### config.mk
export PLATFORM = ihp-sg13g2
export DESIGN_NAME = cr16_run_controller
export DESIGN_NICKNAME = d
export VERILOG_FILES = /design/src/rtl/cr16_run_controller.sv
export SDC_FILE = /design/constraint.sdc
export NUM_CORES = 1
export LEC_CHECK = 0
export ABC_AREA = 1
export BUFFER_PORTS_ARGS = -buffer_cell sg13g2_buf_4
export CAP_MARGIN = 30
export CELL_PAD_IN_SITES_DETAIL_PLACEMENT = 0
export CELL_PAD_IN_SITES_GLOBAL_PLACEMENT = 1
export CORE_ASPECT_RATIO = 1.4
export CORE_UTILIZATION = 39
export DETAILED_ROUTE_END_ITERATION = 16
export PLACE_DENSITY = 0.89
export SYNTH_ARGS = -nofsm -noshare
export SYNTH_HDL_FRONTEND = slang
export SYNTH_SLANG_ARGS = --single-unit
### constraint.sdc
create_clock -name I_CLK -period 2.4 [get_ports I_CLK]
set_clock_uncertainty 0.1 [all_clocks]
set_input_delay 0.12 -clock I_CLK [delete_from_list [all_inputs] [get_ports I_CLK]]
set_output_delay 0.12 -clock I_CLK [all_outputs]
set_load 0.02 [all_outputs]
### src/rtl/cr16_run_controller.sv
// cr16_run_controller
//   Run/debug controller sitting between the CR16 core and the board I/O. Gates the core
//   enable according to free-run, run-to-breakpoint, single-step and cycle-budget modes,
//   counts enabled cycles, records why the core halted and drives a selectable hex digit bus.
//
// Ports
//   I_CLK, I_NRESET       clock, asynchronous active-low reset
//   I_MODE                0 free-run, 1 run-to-breakpoint, 2 single-step, 3 cycle-budget
//   I_START/I_STOP/I_STEP single-cycle control pulses
//   I_BREAKPOINTS         packed breakpoint PCs (index 0 in LSBs), I_BP_ENABLE per-breakpoint
//   I_CYCLE_BUDGET        cycle limit used in mode 3
//   I_PC, I_RESULT_BUS    core program counter and result bus
//   I_MEM_DATA            memory read data
//   I_DISPLAY_SEL         0 PC, 1 held result, 2 memory data, 3 cycle count
//   O_CPU_ENABLE          core enable
//   O_HALTED              high while halted
//   O_HALT_CAUSE          0 none, 1 breakpoint, 2 budget, 3 manual, 4 step
//   O_BP_HIT_INDEX        breakpoint responsible for the last breakpoint halt
//   O_CYCLE_COUNT         enabled cycles since the last start from idle (saturating)
//   O_DISPLAY_BITS        registered hex digit bus, digit 0 in LSBs
module cr16_run_controller #(
  parameter int unsigned P_DATA_WIDTH        = 16,
  parameter int unsigned P_NUM_BREAKPOINTS   = 2,
  parameter int unsigned P_CYCLE_COUNT_WIDTH = 24,
  parameter int unsigned P_NUM_DIGITS        = 6
) (
  input  logic                                          I_CLK,
  input  logic                                          I_NRESET,
  input  logic [1:0]                                    I_MODE,
  input  logic                                          I_START,
  input  logic                                          I_STOP,
  input  logic                                          I_STEP,
  input  logic [P_NUM_BREAKPOINTS*P_DATA_WIDTH-1:0]     I_BREAKPOINTS,
  input  logic [P_NUM_BREAKPOINTS-1:0]                  I_BP_ENABLE,
  input  logic [P_CYCLE_COUNT_WIDTH-1:0]                I_CYCLE_BUDGET,
  input  logic [P_DATA_WIDTH-1:0]                       I_PC,
  input  logic [P_DATA_WIDTH-1:0]                       I_RESULT_BUS,
  input  logic [P_DATA_WIDTH-1:0]                       I_MEM_DATA,
  input  logic [1:0]                                    I_DISPLAY_SEL,
  output logic                                          O_CPU_ENABLE,
  output logic                                          O_HALTED,
  output logic [2:0]                                    O_HALT_CAUSE,
  output logic [((P_NUM_BREAKPOINTS > 1) ? $clog2(P_NUM_BREAKPOINTS) : 1)-1:0] O_BP_HIT_INDEX,
  output logic [P_CYCLE_COUNT_WIDTH-1:0]                O_CYCLE_COUNT,
  output logic [4*P_NUM_DIGITS-1:0]                     O_DISPLAY_BITS
);

  localparam int unsigned IdxW  = (P_NUM_BREAKPOINTS > 1) ? $clog2(P_NUM_BREAKPOINTS) : 1;
  localparam int unsigned DispW = 4 * P_NUM_DIGITS;
  localparam int unsigned MaxDc = (P_DATA_WIDTH > P_CYCLE_COUNT_WIDTH) ?
                                  P_DATA_WIDTH : P_CYCLE_COUNT_WIDTH;
  // Wide enough for every source and the display, so sources zero-extend then truncate.
  localparam int unsigned SrcW  = (MaxDc > DispW) ? MaxDc : DispW;

  localparam logic [2:0] CauseNone   = 3'd0;
  localparam logic [2:0] CauseBp     = 3'd1;
  localparam logic [2:0] CauseBudget = 3'd2;
  localparam logic [2:0] CauseManual = 3'd3;
  localparam logic [2:0] CauseStep   = 3'd4;

  typedef enum logic [1:0] {StIdle, StRun, StStep, StHalt} state_e;

  state_e                         r_state_q, w_state_d;
  logic [2:0]                     r_cause_q, w_cause_d;
  logic [IdxW-1:0]                r_bp_idx_q, w_bp_idx_d;
  logic                           r_mask_q, w_mask_d;
  logic [P_CYCLE_COUNT_WIDTH-1:0] r_count_q, w_count_d;
  logic [P_DATA_WIDTH-1:0]        r_result_q;
  logic [DispW-1:0]               r_display_q;

  logic                           w_cnt_clr;
  logic                           w_bp_any;
  logic [IdxW-1:0]                w_bp_idx;
  logic                           w_run;
  logic                           w_bp_match;
  logic                           w_budget_hit;
  logic [SrcW-1:0]                w_disp_src;

  // Lowest enabled matching breakpoint wins: scan downwards so the last hit is the lowest.
  always_comb begin
    w_bp_any = 1'b0;
    w_bp_idx = '0;
    for (int i = P_NUM_BREAKPOINTS - 1; i >= 0; i--) begin
      if (I_BP_ENABLE[i] && (I_PC == I_BREAKPOINTS[i*P_DATA_WIDTH +: P_DATA_WIDTH])) begin
        w_bp_any = 1'b1;
        w_bp_idx = IdxW'(i);
      end
    end
  end

  assign w_run        = (r_state_q == StRun);
  // The resume mask lets a run resumed at a breakpoint PC execute past it.
  assign w_bp_match   = w_run && (I_MODE == 2'd1) && w_bp_any && !r_mask_q;
  assign w_budget_hit = w_run && (I_MODE == 2'd3) && (r_count_q >= I_CYCLE_BUDGET);
  assign O_CPU_ENABLE = (w_run && !(w_bp_match || w_budget_hit)) || (r_state_q == StStep);

  always_comb begin
    w_state_d  = r_state_q;
    w_cause_d  = r_cause_q;
    w_bp_idx_d = r_bp_idx_q;
    w_mask_d   = 1'b0;
    w_cnt_clr  = 1'b0;
    unique case (r_state_q)
      StIdle: begin
        if (I_STOP) begin
          w_state_d = StIdle;
        end else if (I_START) begin
          w_cnt_clr = 1'b1;
          w_cause_d = CauseNone;
          w_state_d = (I_MODE == 2'd2) ? StHalt : StRun;
        end else if (I_STEP) begin
          w_cnt_clr = 1'b1;
          w_cause_d = CauseNone;
          w_state_d = StStep;
        end
      end
      StRun: begin
        if (w_bp_match) begin
          w_state_d  = StHalt;
          w_cause_d  = CauseBp;
          w_bp_idx_d = w_bp_idx;
        end else if (w_budget_hit) begin
          w_state_d = StHalt;
          w_cause_d = CauseBudget;
        end else if (I_STOP) begin
          w_state_d = StHalt;
          w_cause_d = CauseManual;
        end
      end
      StStep: begin
        w_state_d = StHalt;
        w_cause_d = CauseStep;
      end
      StHalt: begin
        if (I_STEP) begin
          w_state_d = StStep;
        end else if (I_START && (I_MODE != 2'd2)) begin
          w_state_d = StRun;
          w_mask_d  = 1'b1;
        end
      end
      default: w_state_d = StIdle;
    endcase
  end

  always_comb begin
    w_count_d = r_count_q;
    if (w_cnt_clr) begin
      w_count_d = '0;
    end else if (O_CPU_ENABLE && !(&r_count_q)) begin
      w_count_d = r_count_q + 1'b1;
    end
  end

  always_comb begin
    w_disp_src = '0;
    unique case (I_DISPLAY_SEL)
      2'd0: w_disp_src = SrcW'(I_PC);
      2'd1: w_disp_src = SrcW'(r_result_q);
      2'd2: w_disp_src = SrcW'(I_MEM_DATA);
      2'd3: w_disp_src = SrcW'(r_count_q);
      default: w_disp_src = '0;
    endcase
  end

  always_ff @(posedge I_CLK or negedge I_NRESET) begin
    if (!I_NRESET) begin
      r_state_q   <= StIdle;
      r_cause_q   <= CauseNone;
      r_bp_idx_q  <= '0;
      r_mask_q    <= 1'b0;
      r_count_q   <= '0;
      r_result_q  <= '0;
      r_display_q <= '0;
    end else begin
      r_state_q   <= w_state_d;
      r_cause_q   <= w_cause_d;
      r_bp_idx_q  <= w_bp_idx_d;
      r_mask_q    <= w_mask_d;
      r_count_q   <= w_count_d;
      if (O_CPU_ENABLE) begin
        r_result_q <= I_RESULT_BUS;
      end
      r_display_q <= w_disp_src[DispW-1:0];
    end
  end

  assign O_HALTED       = (r_state_q == StHalt);
  assign O_HALT_CAUSE   = r_cause_q;
  assign O_BP_HIT_INDEX = r_bp_idx_q;
  assign O_CYCLE_COUNT  = r_count_q;
  assign O_DISPLAY_BITS = r_display_q;

endmodule

# Word-level counts from Yosys, hierarchy flattened
# Cells that the tools add are included.
# Widths: inputs -> output; s select.
[word_totals] ff_bits=71 word_cells=79
[classes] reduce_logical=23 n_lt_le_gt_ge=1 n_mux=30 n_eq_ne=17 add_sub_neg=1
[op_table] op="$pmux 24 s4" count=1
[op_table] op="$mux 24" count=2
[op_table] op="$eq 16x16->1" count=2
[op_table] op="$add 24x1->24 const B" count=1
[op_table] op="$ge 24x24->1" count=1
[op_table] op="$reduce_and 24->1" count=1
[op_table] op="$mux 2" count=9
[op_table] op="$mux 3" count=6
[op_table] op="$eq 2x2->1 const B" count=6
[op_table] op="$logic_and 1x1->1" count=10
[op_table] op="$mux 1" count=10
[op_table] op="$pmux 3 s3" count=1
[op_table] op="$pmux 2 s4" count=1
[op_table] op="$eq 2x1->1 const B" count=3
[op_table] op="$logic_not 2->1" count=2
[op_table] op="$ne 2x2->1 const B" count=2
[op_table] op="$ne 4x2->1 const B" count=1
[op_table] op="$ne 4x4->1 const B" count=1
[op_table] op="$reduce_and 4->1" count=1
[op_table] op="$logic_not 1->1" count=3
[op_table] op="$ne 3x2->1 const B" count=1
[op_table] op="$ne 3x3->1 const B" count=1
[op_table] op="$reduce_and 3->1" count=1
[op_table] op="$reduce_bool 3->1" count=1
[op_table] op="3 further kinds" count=4

# Longest topological paths before layout
# Gate-level depths: netlist (run 1).
[logic_depth] ltp_word=13 mapped_depth=25 ltp_nobuf=23

# Worst setup path before layout (run 1)
# No wires, ideal clock.
[synth_path] path_kind="register to register" startpoint="register r_count_q[1], in the netlist O_CYCLE_COUNT[1]" endpoint="register r_count_q[15], in the netlist O_CYCLE_COUNT[15]" path_slack_ps=211 required_time_ps=2179 setup_ps=121 n_path_buf=3 arrival_ps=1969 path_stages_with_launch=22 cell_sequence="dfrbpq_1 buf_8 nand2_2 nor2_2 nand2_2 nor2_2 nand2_2 nor2_2 nand2_2 nor2_2 nand3_1 nor2_2 nand2_2 nor3_2 nand2b_2 nor2_2 nand3_1 buf_4 nand2_2 buf_8 nand3_1 nand2_1"
[synth_via] elab_chain_cells=8 elab_cells_between_ends=13
[synth_lines] element="start, declared" line="67" source="logic [P_CYCLE_COUNT_WIDTH-1:0] r_count_q, w_count_d;"
[synth_lines] element="start signal, assigned" line="180" source="r_count_q <= w_count_d;"
[synth_lines] element="$ge 24x24->1" line="94" source="assign w_budget_hit = w_run && (I_MODE == 2'd3) && (r_count_q >= I_CYCLE_BUDGET);"
[synth_lines] element="$logic_and 1x1->1" line="94"
[synth_lines] element="$logic_or 1x1->1" line="95" source="assign O_CPU_ENABLE = (w_run && !(w_bp_match || w_budget_hit)) || (r_state_q == StStep);"
[synth_lines] element="$logic_not 1->1" line="95"
[synth_lines] element="$logic_and 1x1->1" line="95"
[synth_lines] element="$logic_or 1x1->1" line="95"
[synth_lines] element="$logic_and 1x1->1" line="150" source="end else if (O_CPU_ENABLE && !(&r_count_q)) begin"
[synth_lines] element="$reduce_bool 2->1 (no source line)"
# Parallel ways exist; a longest one is shown, timed or not. The select of a mux whose other input is x is not followed.
# A chain may end at the register's enable or synchronous reset.

# Final worst setup path (run 1)
[layout_path] startpoint="register r_count_q[1], in the netlist O_CYCLE_COUNT[1]" endpoint="register r_count_q[13], in the netlist O_CYCLE_COUNT[13]"
# Same word-level chain as after synthesis.

==> flow_metrics.env, run 1 <==
export IMPL_status="complete, but fails checks"
export IMPL_failed_checks="fanout limit"
export IMPL_drv_fanout=1
export IMPL_synthesis_instances=541
export IMPL_avgSynthCellArea_um2=14.39
export IMPL_first_global_vias=4725
export IMPL_firstDrtPassIters=5
export IMPL_startpoint_type="register"
export IMPL_maxCapViolations=0
export IMPL_cp_max_fo=5
export IMPL_drc=0
export IMPL_wl_metal3_mm=9.091
export IMPL_h_tree_depth=4
export IMPL_cts_root_buf="buf_8"
export IMPL_worstPathRequired_ns=2.47
export IMPL_synth_warning_count=1
export IMPL_start_util_pct=40.25
export IMPL_metal4WireLength_mm=1.062
export IMPL_dr_total_vias=4792
export IMPL_dp_hpwl_mm=18.05
export IMPL_switching_share_pct=24.72
export IMPL_fin_crit_sh_pct=94.59
export IMPL_ir_worst_vdd_mv=6.177
export IMPL_netlist_area_mm2=0.007787
export IMPL_antenna_found_initial=0
export IMPL_clk_latency_ns=0.29
export IMPL_period_minus_slack_ns=2.270
export IMPL_viasPerCell=5.873
export IMPL_powerDensity_mw_per_mm2=408.8
export IMPL_synth_top_cell_by_area="dfrbpq_1"
export IMPL_r2r_slack_ns=0.13
export IMPL_grt_overflow=0
export IMPL_synthSimpleGateAreaFrac_pct=27.87
export IMPL_p_clk_share_pct=28.9
export IMPL_yosysTopAreaCellShare_pct=44.67
export IMPL_place_inst=730
export IMPL_postLayoutCellArea_mm2=0.01207
export IMPL_wl_per_cell_um=28.65
export IMPL_slew_headroom_pct=86.65
export IMPL_synth_area_leaders="dfrbpq_1, nand2_1, a22oi_1"
export IMPL_synthMuxAreaShare_pct=3.729
export IMPL_pwr_share_comb_pct=28.2
export IMPL_die_y_um=202.2
export IMPL_metal2_length_mm=13.22
export IMPL_nets=924
export IMPL_synth_distinct_cells=30
export IMPL_clk_pin_slew_ns=0.03
export IMPL_critical_path_class="register to register"
export IMPL_cts_buffer_depth=2
export IMPL_synth_xor_area_share_pct=5.593
export IMPL_synth_comb_area_leader="simple AND/OR/NAND/NOR gates"
export IMPL_die_width_um=154.4
export IMPL_die_area_mm2=0.03122
export IMPL_multiInputGateArea_mm2=0.003700
export IMPL_cts_buffers=17
export IMPL_synth_nets=656
export IMPL_p_leak_uw=0.5596
export IMPL_cts_tree="built"
export IMPL_synth_compound_area_share_pct=10.25
export IMPL_dp_worst_setup_slack_ns=0.1027
export IMPL_internal_power_uw=3713
export IMPL_setup_viol=0
export IMPL_crit_start="O_CYCLE_COUNT[1]"
export IMPL_final_util_pct=62.36
export IMPL_place_congestion=0.5164
export IMPL_reg2reg_depth=20
export IMPL_worst_slew_pin_slew_ns=0.3348
export IMPL_place_area_mm2=0.01032
export IMPL_io_buffers=168
export IMPL_grt_pass1_wl_mm=34.54
export IMPL_reg2reg_from="O_CYCLE_COUNT[1]"
export IMPL_critPathArrivalTime_ns=2.34
export IMPL_area_growth_pct=54.94
export IMPL_wl_mm=23.38
export IMPL_holdPathEnd="r_state_q[0]"
export IMPL_seq_power_share_pct=42.9
export IMPL_fin_ws_ns=0.1299
export IMPL_min_delay_start="I_STOP"
export IMPL_io_pins=169
export IMPL_drtIter0Drc=315
export IMPL_worstSetupEndpointType="register"
export IMPL_drv_slew=0
export IMPL_hold_class="primary input to register"
export IMPL_final_cells=816
export IMPL_core_area_mm2=0.01935
export IMPL_finalHoldViolCount=0
export IMPL_ys_seq_area_share_pct=44.67
export IMPL_grt_max_degree=17
export IMPL_hold_depth=4
export IMPL_ant_nets=0
export IMPL_max_clock_freq_mhz=440.5
export IMPL_n_antenna_cell=0
export IMPL_r2r_end="O_CYCLE_COUNT[13]"
export IMPL_switchingPower_uw=1220
export IMPL_n_tap_cell=0
export IMPL_grt_total_usage_pct=9.872
export IMPL_nFillCells=1019
export IMPL_regArea_mm2=0.003478
export IMPL_cts_sinks=71
export IMPL_ys_ff_latch=71
export IMPL_rows=43
export IMPL_drive_gt1_share_pct=25.37
-- layout by cell type, fill, tap and decap left out, drive strengths merged, types with 14 or more instances in the layout --
cell type and instances:
nand3 36, mux2 16, buf 237, xor2 14
nand4 24, dfrbpq 71, inv 80, dlygate4sd3 52
a22oi 46, xnor2 16, nor2 49, nand2 103
-- timing repair --
item	4_1_cts	5_1_grt
endpoints found under the hold margin	37	0
hold buffers	52	0
setup buffers	0	8
gates resized for setup	3	8
cloned	0	0
pin swaps	0	2
setup endpoints to repair	1	19
-- stage by stage --
stage	hold slack, ns	setup TNS [ns]	power (uW)
after floorplan	0.1170	0	2844
after global routing	0.02168	-0.09296	5124
final	0.02230	0	4933
after CTS	0.01100	0	4864
after detailed placement	0.1904	0	3338
after global placement	0.1862	0	3305
-- power groups by stage --
stage                     logic [uW]  registers [uW]  clock network, uW
after floorplan                  666            2180                  0
after global placement          1190            2120                  0
after detailed placement        1210            2130                  0
after CTS                       1310            2110               1440
after global routing            1500            2140               1490
final                           1390            2120               1420
-- worst max path at each step --
stage	to	slack, ns	depth (start not counted)
6_report	O_CYCLE_COUNT[13]	0.13	20
5_1_grt	O_CYCLE_COUNT[4]	-0.03	19
4_1_cts	O_CPU_ENABLE	0.03	23
3_5_place_dp	r_result_q[8]	0.10	23
3_3_place_gp	r_result_q[14]	0.11	23
2_1_floorplan	O_CYCLE_COUNT[15]	0.21	21
-- cells in the mapped netlist --
library cell,instances
nand2_1,97
dfrbpq_1,71
inv_1,70
a22oi_1,46
nor2_1,43
nand3_1,36
nand4_1,24
buf_1,18
mux2_1,16
xnor2_1,16
xor2_1,14
o21ai_1,13
nand2b_1,10
nor3_1,10
a21oi_1,8
nor2b_1,8
nand2_2,6
nor2_2,6
nor4_1,6
a21o_1,4
a221oi_1,4
and3_1,4
buf_8,3
nand3b_1,2
and2_1,1
buf_2,1
buf_4,1
inv_2,1
nand2b_2,1
nor3_2,1
-- sequential cells by signal, indices dropped and copies added (netlist names) --
register / cells
O_HALT_CAUSE: 3
O_BP_HIT_INDEX: 1
O_CYCLE_COUNT: 24
r_mask_q: 1
O_DISPLAY_BITS: 24
r_state_q: 2
r_result_q: 16
-- worst max-delay path, stage by stage (launching register included) --
cell and delay [ns]:
dfrbpq_1 0.19, nand2_2 0.07, nor2_2 0.09, nand2_2 0.08, nor2_2 0.08, nand2_2 0.07
nor2_2 0.08, nand2_2 0.07, nor2_2 0.10, nand3_1 0.13, nor2_2 0.13, nand2_2 0.07
nor3_2 0.11, nand2b_2 0.09, nor2_2 0.09, nand3_1 0.14, nand2_2 0.09, buf_1 0.11
buf_1 0.10, nand3_1 0.08, nand2_1 0.04
-- cells by family after synthesis --
group / Yosys count
xor+xnor: 30
flops: 71
mux: 16
buf+inv: 94
simple gates: 255
compound gates: 75
-- layout make-up --
cell class	instances	share of cell area, %
Clock buffer	17	6.211
Clock inverter	9	0.4060
Inverter	71	3.218
Multi-Input combinational cell	376	30.66
Sequential cell	71	28.83
Timing Repair Buffer	272	30.68
-- metal layers --
| layer | part of all wire (%) | track usage [%] |
|---|---|---|
| Metal2 | 57 | 27.67 |
| Metal3 | 39 | 13.26 |
| Metal5 | 0 | 0 |
| Metal4 | 4.5 | 0.1282 |
Note: power is estimated with default switching activity, not from simulation.
==> run 2: changes to the inputs <==
CORE_UTILIZATION = 40   (was 39)
CTS_BUF_LIST = sg13g2_buf_4 sg13g2_buf_8   (was unset)
PLACE_DENSITY = 0.91   (was 0.89)
==> run 2 against run 1 <==
Compared with the run above:
- the flow still finishes with violations (fanout limit)
- hold slack gained 0.00065 ns
- via count shrank 1.5%
- largest power group unchanged
- critical path type unchanged
- count of clock-buffer cells in the layout is the same
- combinational power shrank 6%
- global-route usage shrank 0.36 points
- power shrank 13%
- die area shrank 2.0%
- sequential power is essentially flat
- highest routed layer unchanged
- flip-flop and latch count is the same
- critical endpoint is now O_CYCLE_COUNT[19]
- critical path depth grew 1
==> flow_metrics.env, run 2 (synthesis results as in run 1) <==
export IMPL_clk_latency_ns=0.23
export IMPL_critPathSlowestCell="dfrbpq_1"
export IMPL_first_global_vias=4608
export IMPL_finalSetupTns_ns=0
export IMPL_postLayoutCellArea_mm2=0.01142
export IMPL_die_area_mm2=0.03060
export IMPL_final_common_cell="buf_4"
export IMPL_dr_total_vias=4718
export IMPL_h_tree_depth=4
export IMPL_grt_total_usage_pct=9.513
export IMPL_die_y_um=200.1
export IMPL_worstPathRequired_ns=2.41
export IMPL_setup_viol=0
export IMPL_cts_sinks=71
export IMPL_worst_slew_pin_slew_ns=0.2730
export IMPL_drv_slew=0
export IMPL_clk_pin_slew_ns=0.03
export IMPL_die_width_um=152.9
export IMPL_reg2reg_from="O_CYCLE_COUNT[1]"
export IMPL_dp_worst_setup_slack_ns=-0.01652
export IMPL_critPathArrivalTime_ns=2.30
export IMPL_io_buffers=168
export IMPL_drtIter0Drc=367
export IMPL_wl_per_cell_um=27.43
export IMPL_antenna_found_initial=0
export IMPL_maxCapViolations=0
export IMPL_p_leak_uw=0.5770
export IMPL_r2r_slack_ns=0.11
export IMPL_cts_buffer_depth=2
export IMPL_n_antenna_cell=0
export IMPL_start_util_pct=40.74
export IMPL_wl_mm=21.94
export IMPL_place_congestion=0.5483
export IMPL_drc=0
export IMPL_dp_hpwl_mm=17.63
export IMPL_slew_headroom_pct=89.11
export IMPL_firstDrtPassIters=5
export IMPL_cpPeakStageDelay_ns=0.19
export IMPL_grt_pass1_wl_mm=32.52
export IMPL_startpoint_type="register"
export IMPL_cp_max_fo=7
export IMPL_core_area_mm2=0.01911
export IMPL_fin_crit_sh_pct=95.42
export IMPL_grt_max_degree=17
export IMPL_critical_path_class="register to register"
export IMPL_drive_gt1_share_pct=26.63
export IMPL_failed_checks="fanout limit"
export IMPL_place_area_mm2=0.01032
export IMPL_ir_worst_vdd_mv=7.814
export IMPL_status="complete, but fails checks"
export IMPL_viasPerCell=5.898
export IMPL_grt_overflow=0
export IMPL_max_clock_freq_mhz=436.7
export IMPL_cts_tree="built"
export IMPL_area_growth_pct=46.62
export IMPL_fin_ws_ns=0.1099
export IMPL_path_cells="nand2_2 -> nor2_2 -> nand2_2 -> nor2_2 -> nand2_2 -> nor2_2 -> nand2_2 -> nor2_2 -> nand3_1 -> nor2_2 -> nand2_2 -> nor3_2 -> nand2b_2 -> nor2_2 -> nand3_1 -> nand2_2 -> buf_1 -> buf_1 -> inv_2 -> nand2b_1 -> nand2_1"
export IMPL_reg2reg_depth=21
export IMPL_place_inst=730
export IMPL_rows=43
export IMPL_r2r_end="O_CYCLE_COUNT[19]"
export IMPL_ant_nets=0
export IMPL_cts_buffers=17
export IMPL_n_tap_cell=0
export IMPL_final_cell_mix="buf_4, nand2_1, inv_1, dfrbpq_1, buf_1"
export IMPL_hold_class="primary input to register"
export IMPL_cts_root_buf="buf_8"
export IMPL_finalHoldViolCount=0
export IMPL_powerDensity_mw_per_mm2=375.5
export IMPL_crit_path_end="O_CYCLE_COUNT[19]"
export IMPL_final_cells=800
export IMPL_worstSetupEndpointType="register"
export IMPL_nets=908
export IMPL_io_pins=169
export IMPL_drv_fanout=1
export IMPL_period_minus_slack_ns=2.290
export IMPL_crit_start="O_CYCLE_COUNT[1]"
run 2: cell count changes in the layout (fill, tap and decap cells not counted), moves of 2 or more:
cell	before	now
buf_1	46	51
dlygate4sd3_1	52	29
buf_2	3	5
buf_8	2	18
nor2_2	6	8
nor2_1	43	41
buf_16	16	0
run 2: worst min path at each step:
stage	end	cells after the start	start	slack, ns
4_1_cts	O_DISPLAY_BITS[7]	3	I_MEM_DATA[7]	0.01
6_report	O_DISPLAY_BITS[7]	3	I_MEM_DATA[7]	0.02
3_5_place_dp	O_HALT_CAUSE[1]	2	O_HALT_CAUSE[1]	0.19
2_1_floorplan	O_BP_HIT_INDEX	0	I_NRESET	0.12
5_1_grt	O_DISPLAY_BITS[15]	3	I_MEM_DATA[15]	0.007
3_3_place_gp	O_HALT_CAUSE[1]	2	O_HALT_CAUSE[1]	0.18
run 2: cell type report:
class                      instances  area, um2
sequential                        71       3478
clock inverter                     9      48.99
inverter                          71      388.3
fill                             999       7697
multi-input combinational        376       3721
timing repair buffer             256       3380
clock buffer                      17      401.0
run 2: report_power, final:
part | total [uW] | internal, uW | switching (uW)
clock network | 856 | 526 | 330
logic | 1310 | 655 | 658
registers | 2120 | 2000 | 114
total | 4290 | 3180 | 1100
run 2: critical path, delay by kind of cell, from the launching register on:
| kind | cells | cell delay (ns) |
|---|---|---|
| AND/OR/NAND/NOR | 18 | 1.64 |
| buffers and inverters | 3 | 0.23 |
| flip-flops | 1 | 0.19 |
run 2: timing repair:
item,in CTS,in global routing
pin swaps,3,9
endpoints found under the setup margin,3,31
resized for setup,4,12
hold buffers,29,0
setup buffers,1,14
hold endpoints to repair,30,0
run 2: per-stage QoR:
stage	hold slack [ns]	power [uW]	util, %
2_1_floorplan	0.1170	2844	-
3_3_place_gp	0.1837	3297	54.00
3_5_place_dp	0.1880	3329	54.00
4_1_cts	0.01103	4236	58.98
5_1_grt	0.007322	4488	59.73
6_report	0.02295	4287	59.73
run 2: routing by layer:
metal | wire, um | track usage (%) | vias up
Metal2 | 12300 | 26.57 | 2159
Metal4 | 1213 | 0.5321 | 0
Metal3 | 8429 | 12.86 | 162
Metal1 | - | - | 2397
Metal5 | 0 | 0 | -
==> run 3: changes to the inputs <==
GPL_TIMING_DRIVEN = 0   (was unset)
==> run 3 against run 2 <==
Compared with the run above:
- sequential share of layout area down 0.47 points
- critical path depth unchanged
- flip-flop and latch count unchanged
- count of clock-buffer cells in the layout unchanged
- die area unchanged
- the flow still finishes with violations (fanout limit)
- sequential power about the same
- largest power group unchanged
==> flow_metrics.env, run 3 (synthesis results as in run 1) <==
export IMPL_status="complete, but fails checks"
export IMPL_failed_checks="fanout limit"
export IMPL_worstPathRequired_ns=2.41
export IMPL_power_uw=4476
export IMPL_drv_fanout=1
export IMPL_drive_gt1_share_pct=26.96
export IMPL_nFillCells=1014
export IMPL_place_congestion=0.5404
export IMPL_drc=0
export IMPL_final_cells=816
export IMPL_switching_share_pct=25.92
export IMPL_clk_latency_ns=0.22
export IMPL_hold_class="primary input to register"
export IMPL_die_y_um=200.1
export IMPL_maxCapViolations=0
export IMPL_grt_setup_unrepaired="yes"
export IMPL_h_tree_depth=4
export IMPL_cp_max_fo=8
export IMPL_dr_total_vias=4787
export IMPL_firstDrtPassIters=4
export IMPL_dp_worst_setup_slack_ns=-0.3172
export IMPL_setup_viol=0
export IMPL_clk_pin_slew_ns=0.03
export IMPL_grt_total_usage_pct=10.06
export IMPL_critPathArrivalTime_ns=2.27
export IMPL_max_clock_freq_mhz=441.8
export IMPL_io_pins=169
export IMPL_wl_per_cell_um=28.30
export IMPL_finalSetupTns_ns=0
export IMPL_antenna_found_initial=0
export IMPL_start_util_pct=40.74
export IMPL_critical_path_class="register to register"
export IMPL_cts_tree="built"
export IMPL_cts_root_buf="buf_8"
export IMPL_area_growth_pct=49.25
export IMPL_p_leak_uw=0.5633
export IMPL_die_area_mm2=0.03060
export IMPL_startpoint_type="register"
export IMPL_final_common_cell="buf_4"
export IMPL_grt_max_degree=17
export IMPL_first_global_vias=4573
export IMPL_pwr_share_comb_pct=33.0
export IMPL_io_buffers=168
export IMPL_finalHoldViolCount=0
export IMPL_p_clk_share_pct=19.2
export IMPL_powerDensity_mw_per_mm2=385.1
export IMPL_final_cell_mix="buf_4, nand2_1, inv_1, dfrbpq_1, buf_1"
export IMPL_worst_slew_pin_slew_ns=0.2787
export IMPL_internal_power_uw=3315
export IMPL_ant_nets=0
export IMPL_dp_hpwl_mm=18.57
export IMPL_cts_buffers=17
export IMPL_place_inst=737
export IMPL_fin_ws_ns=0.1367
export IMPL_final_util_pct=60.81
export IMPL_cts_sinks=71
export IMPL_n_antenna_cell=0
export IMPL_fin_crit_sh_pct=94.30
export IMPL_viasPerCell=5.866
export IMPL_slew_headroom_pct=88.89
export IMPL_worstSetupEndpointType="register"
export IMPL_ir_worst_vdd_mv=9.071
export IMPL_regArea_mm2=0.003485
export IMPL_drtIter0Drc=335
export IMPL_seq_power_share_pct=47.8
export IMPL_grt_overflow=0
export IMPL_nets=924
export IMPL_die_width_um=152.9
export IMPL_multiInputGateArea_mm2=0.003710
export IMPL_core_area_mm2=0.01911
export IMPL_period_minus_slack_ns=2.263
export IMPL_n_tap_cell=0
export IMPL_grt_pass1_wl_mm=33.49
export IMPL_switchingPower_uw=1160
export IMPL_cts_buffer_depth=2
export IMPL_rows=43
export IMPL_wl_mm=23.10
export IMPL_drv_slew=0
## run 3: changes by cell type in the layout (fill, tap and decap cells not counted)
cell | previous run | this run
buf_1 | 51 | 65
buf_16 | 0 | 1
buf_4 | 170 | 169
buf_8 | 18 | 24
dfrbpq_1 | 71 | 67
dfrbpq_2 | 0 | 4
dlygate4sd3_1 | 29 | 25
nand2_1 | 95 | 96
nand2_2 | 8 | 7
nor2_1 | 41 | 43
nor2_2 | 8 | 6
## run 3: metal layers
metal | global-route usage [%] | wire length [um]
Metal2 | 28.98 | 13270
Metal5 | 0 | 28
Metal3 | 13.14 | 8685
Metal4 | 0.2888 | 1109
## run 3: power by group through the flow
| stage | combinational [uW] | sequential (uW) | clock [uW] |
|---|---|---|---|
| detailed placement | 1280 | 2140 | 0 |
| CTS | 1360 | 2130 | 872 |
| global placement | 1210 | 2140 | 0 |
| global route | 1600 | 2160 | 917 |
| floorplan | 666 | 2180 | 0 |
| finish | 1480 | 2140 | 857 |
## run 3: stage by stage
stage	hold WS, ns	cell area (um2)
after floorplan	0.1170	7787
after global placement	0.1815	10230
after detailed placement	0.1814	10430
after CTS	0.001678	11360
after global routing	0.003907	11620
final	0.01255	11620
## run 3: layout make-up
cell class / instances / share of cell area [%]
buffer: 20 / 1.702
clock buffer: 17 / 3.450
clock inverter: 9 / 0.4215
inverter: 71 / 3.341
multi-input combinational: 376 / 31.92
sequential: 71 / 29.99
timing repair buffer: 252 / 29.18
## run 3: path summary, 6_finish.rpt
path                            cells after the start        startpoint  slack [ns]                  to
worst max-delay path                               21  O_CYCLE_COUNT[0]        0.14   O_CYCLE_COUNT[20]
worst min-delay path                                3    I_MEM_DATA[11]        0.01  O_DISPLAY_BITS[11]
worst max register to register                     21  O_CYCLE_COUNT[0]        0.14   O_CYCLE_COUNT[20]
worst min register to register                      2   O_HALT_CAUSE[1]        0.19     O_HALT_CAUSE[1]
max in group asynchronous                           5          I_NRESET        1.27    O_CYCLE_COUNT[2]
min in group asynchronous                           3          I_NRESET        0.28        r_state_q[1]
## run 3: critical path, stage by stage, from the launching register on
cell,delay (ns)
dfrbpq_2,0.22
nand2_2,0.07
nor2_2,0.09
nand2_2,0.07
nor2_2,0.09
nand2_2,0.08
nor2_2,0.08
nand2_2,0.07
nor2_2,0.08
nand3_1,0.12
nor2_2,0.10
nand2_2,0.07
nor3_2,0.11
nand2b_2,0.09
nor2_2,0.10
nand3_1,0.14
buf_8,0.12
nand2_2,0.07
buf_1,0.13
nand2_1,0.08
nand2_1,0.05
nand2_1,0.05
## run 3: what timing repair did
item                                    4_1_cts  5_1_grt
endpoints found under the setup margin       37       35
resized for setup                            11       12
endpoints found under the hold margin        24        1
hold buffers                                 24        1
setup buffers                                 6       25
pin swaps                                     3       10
cloned                                        0        0
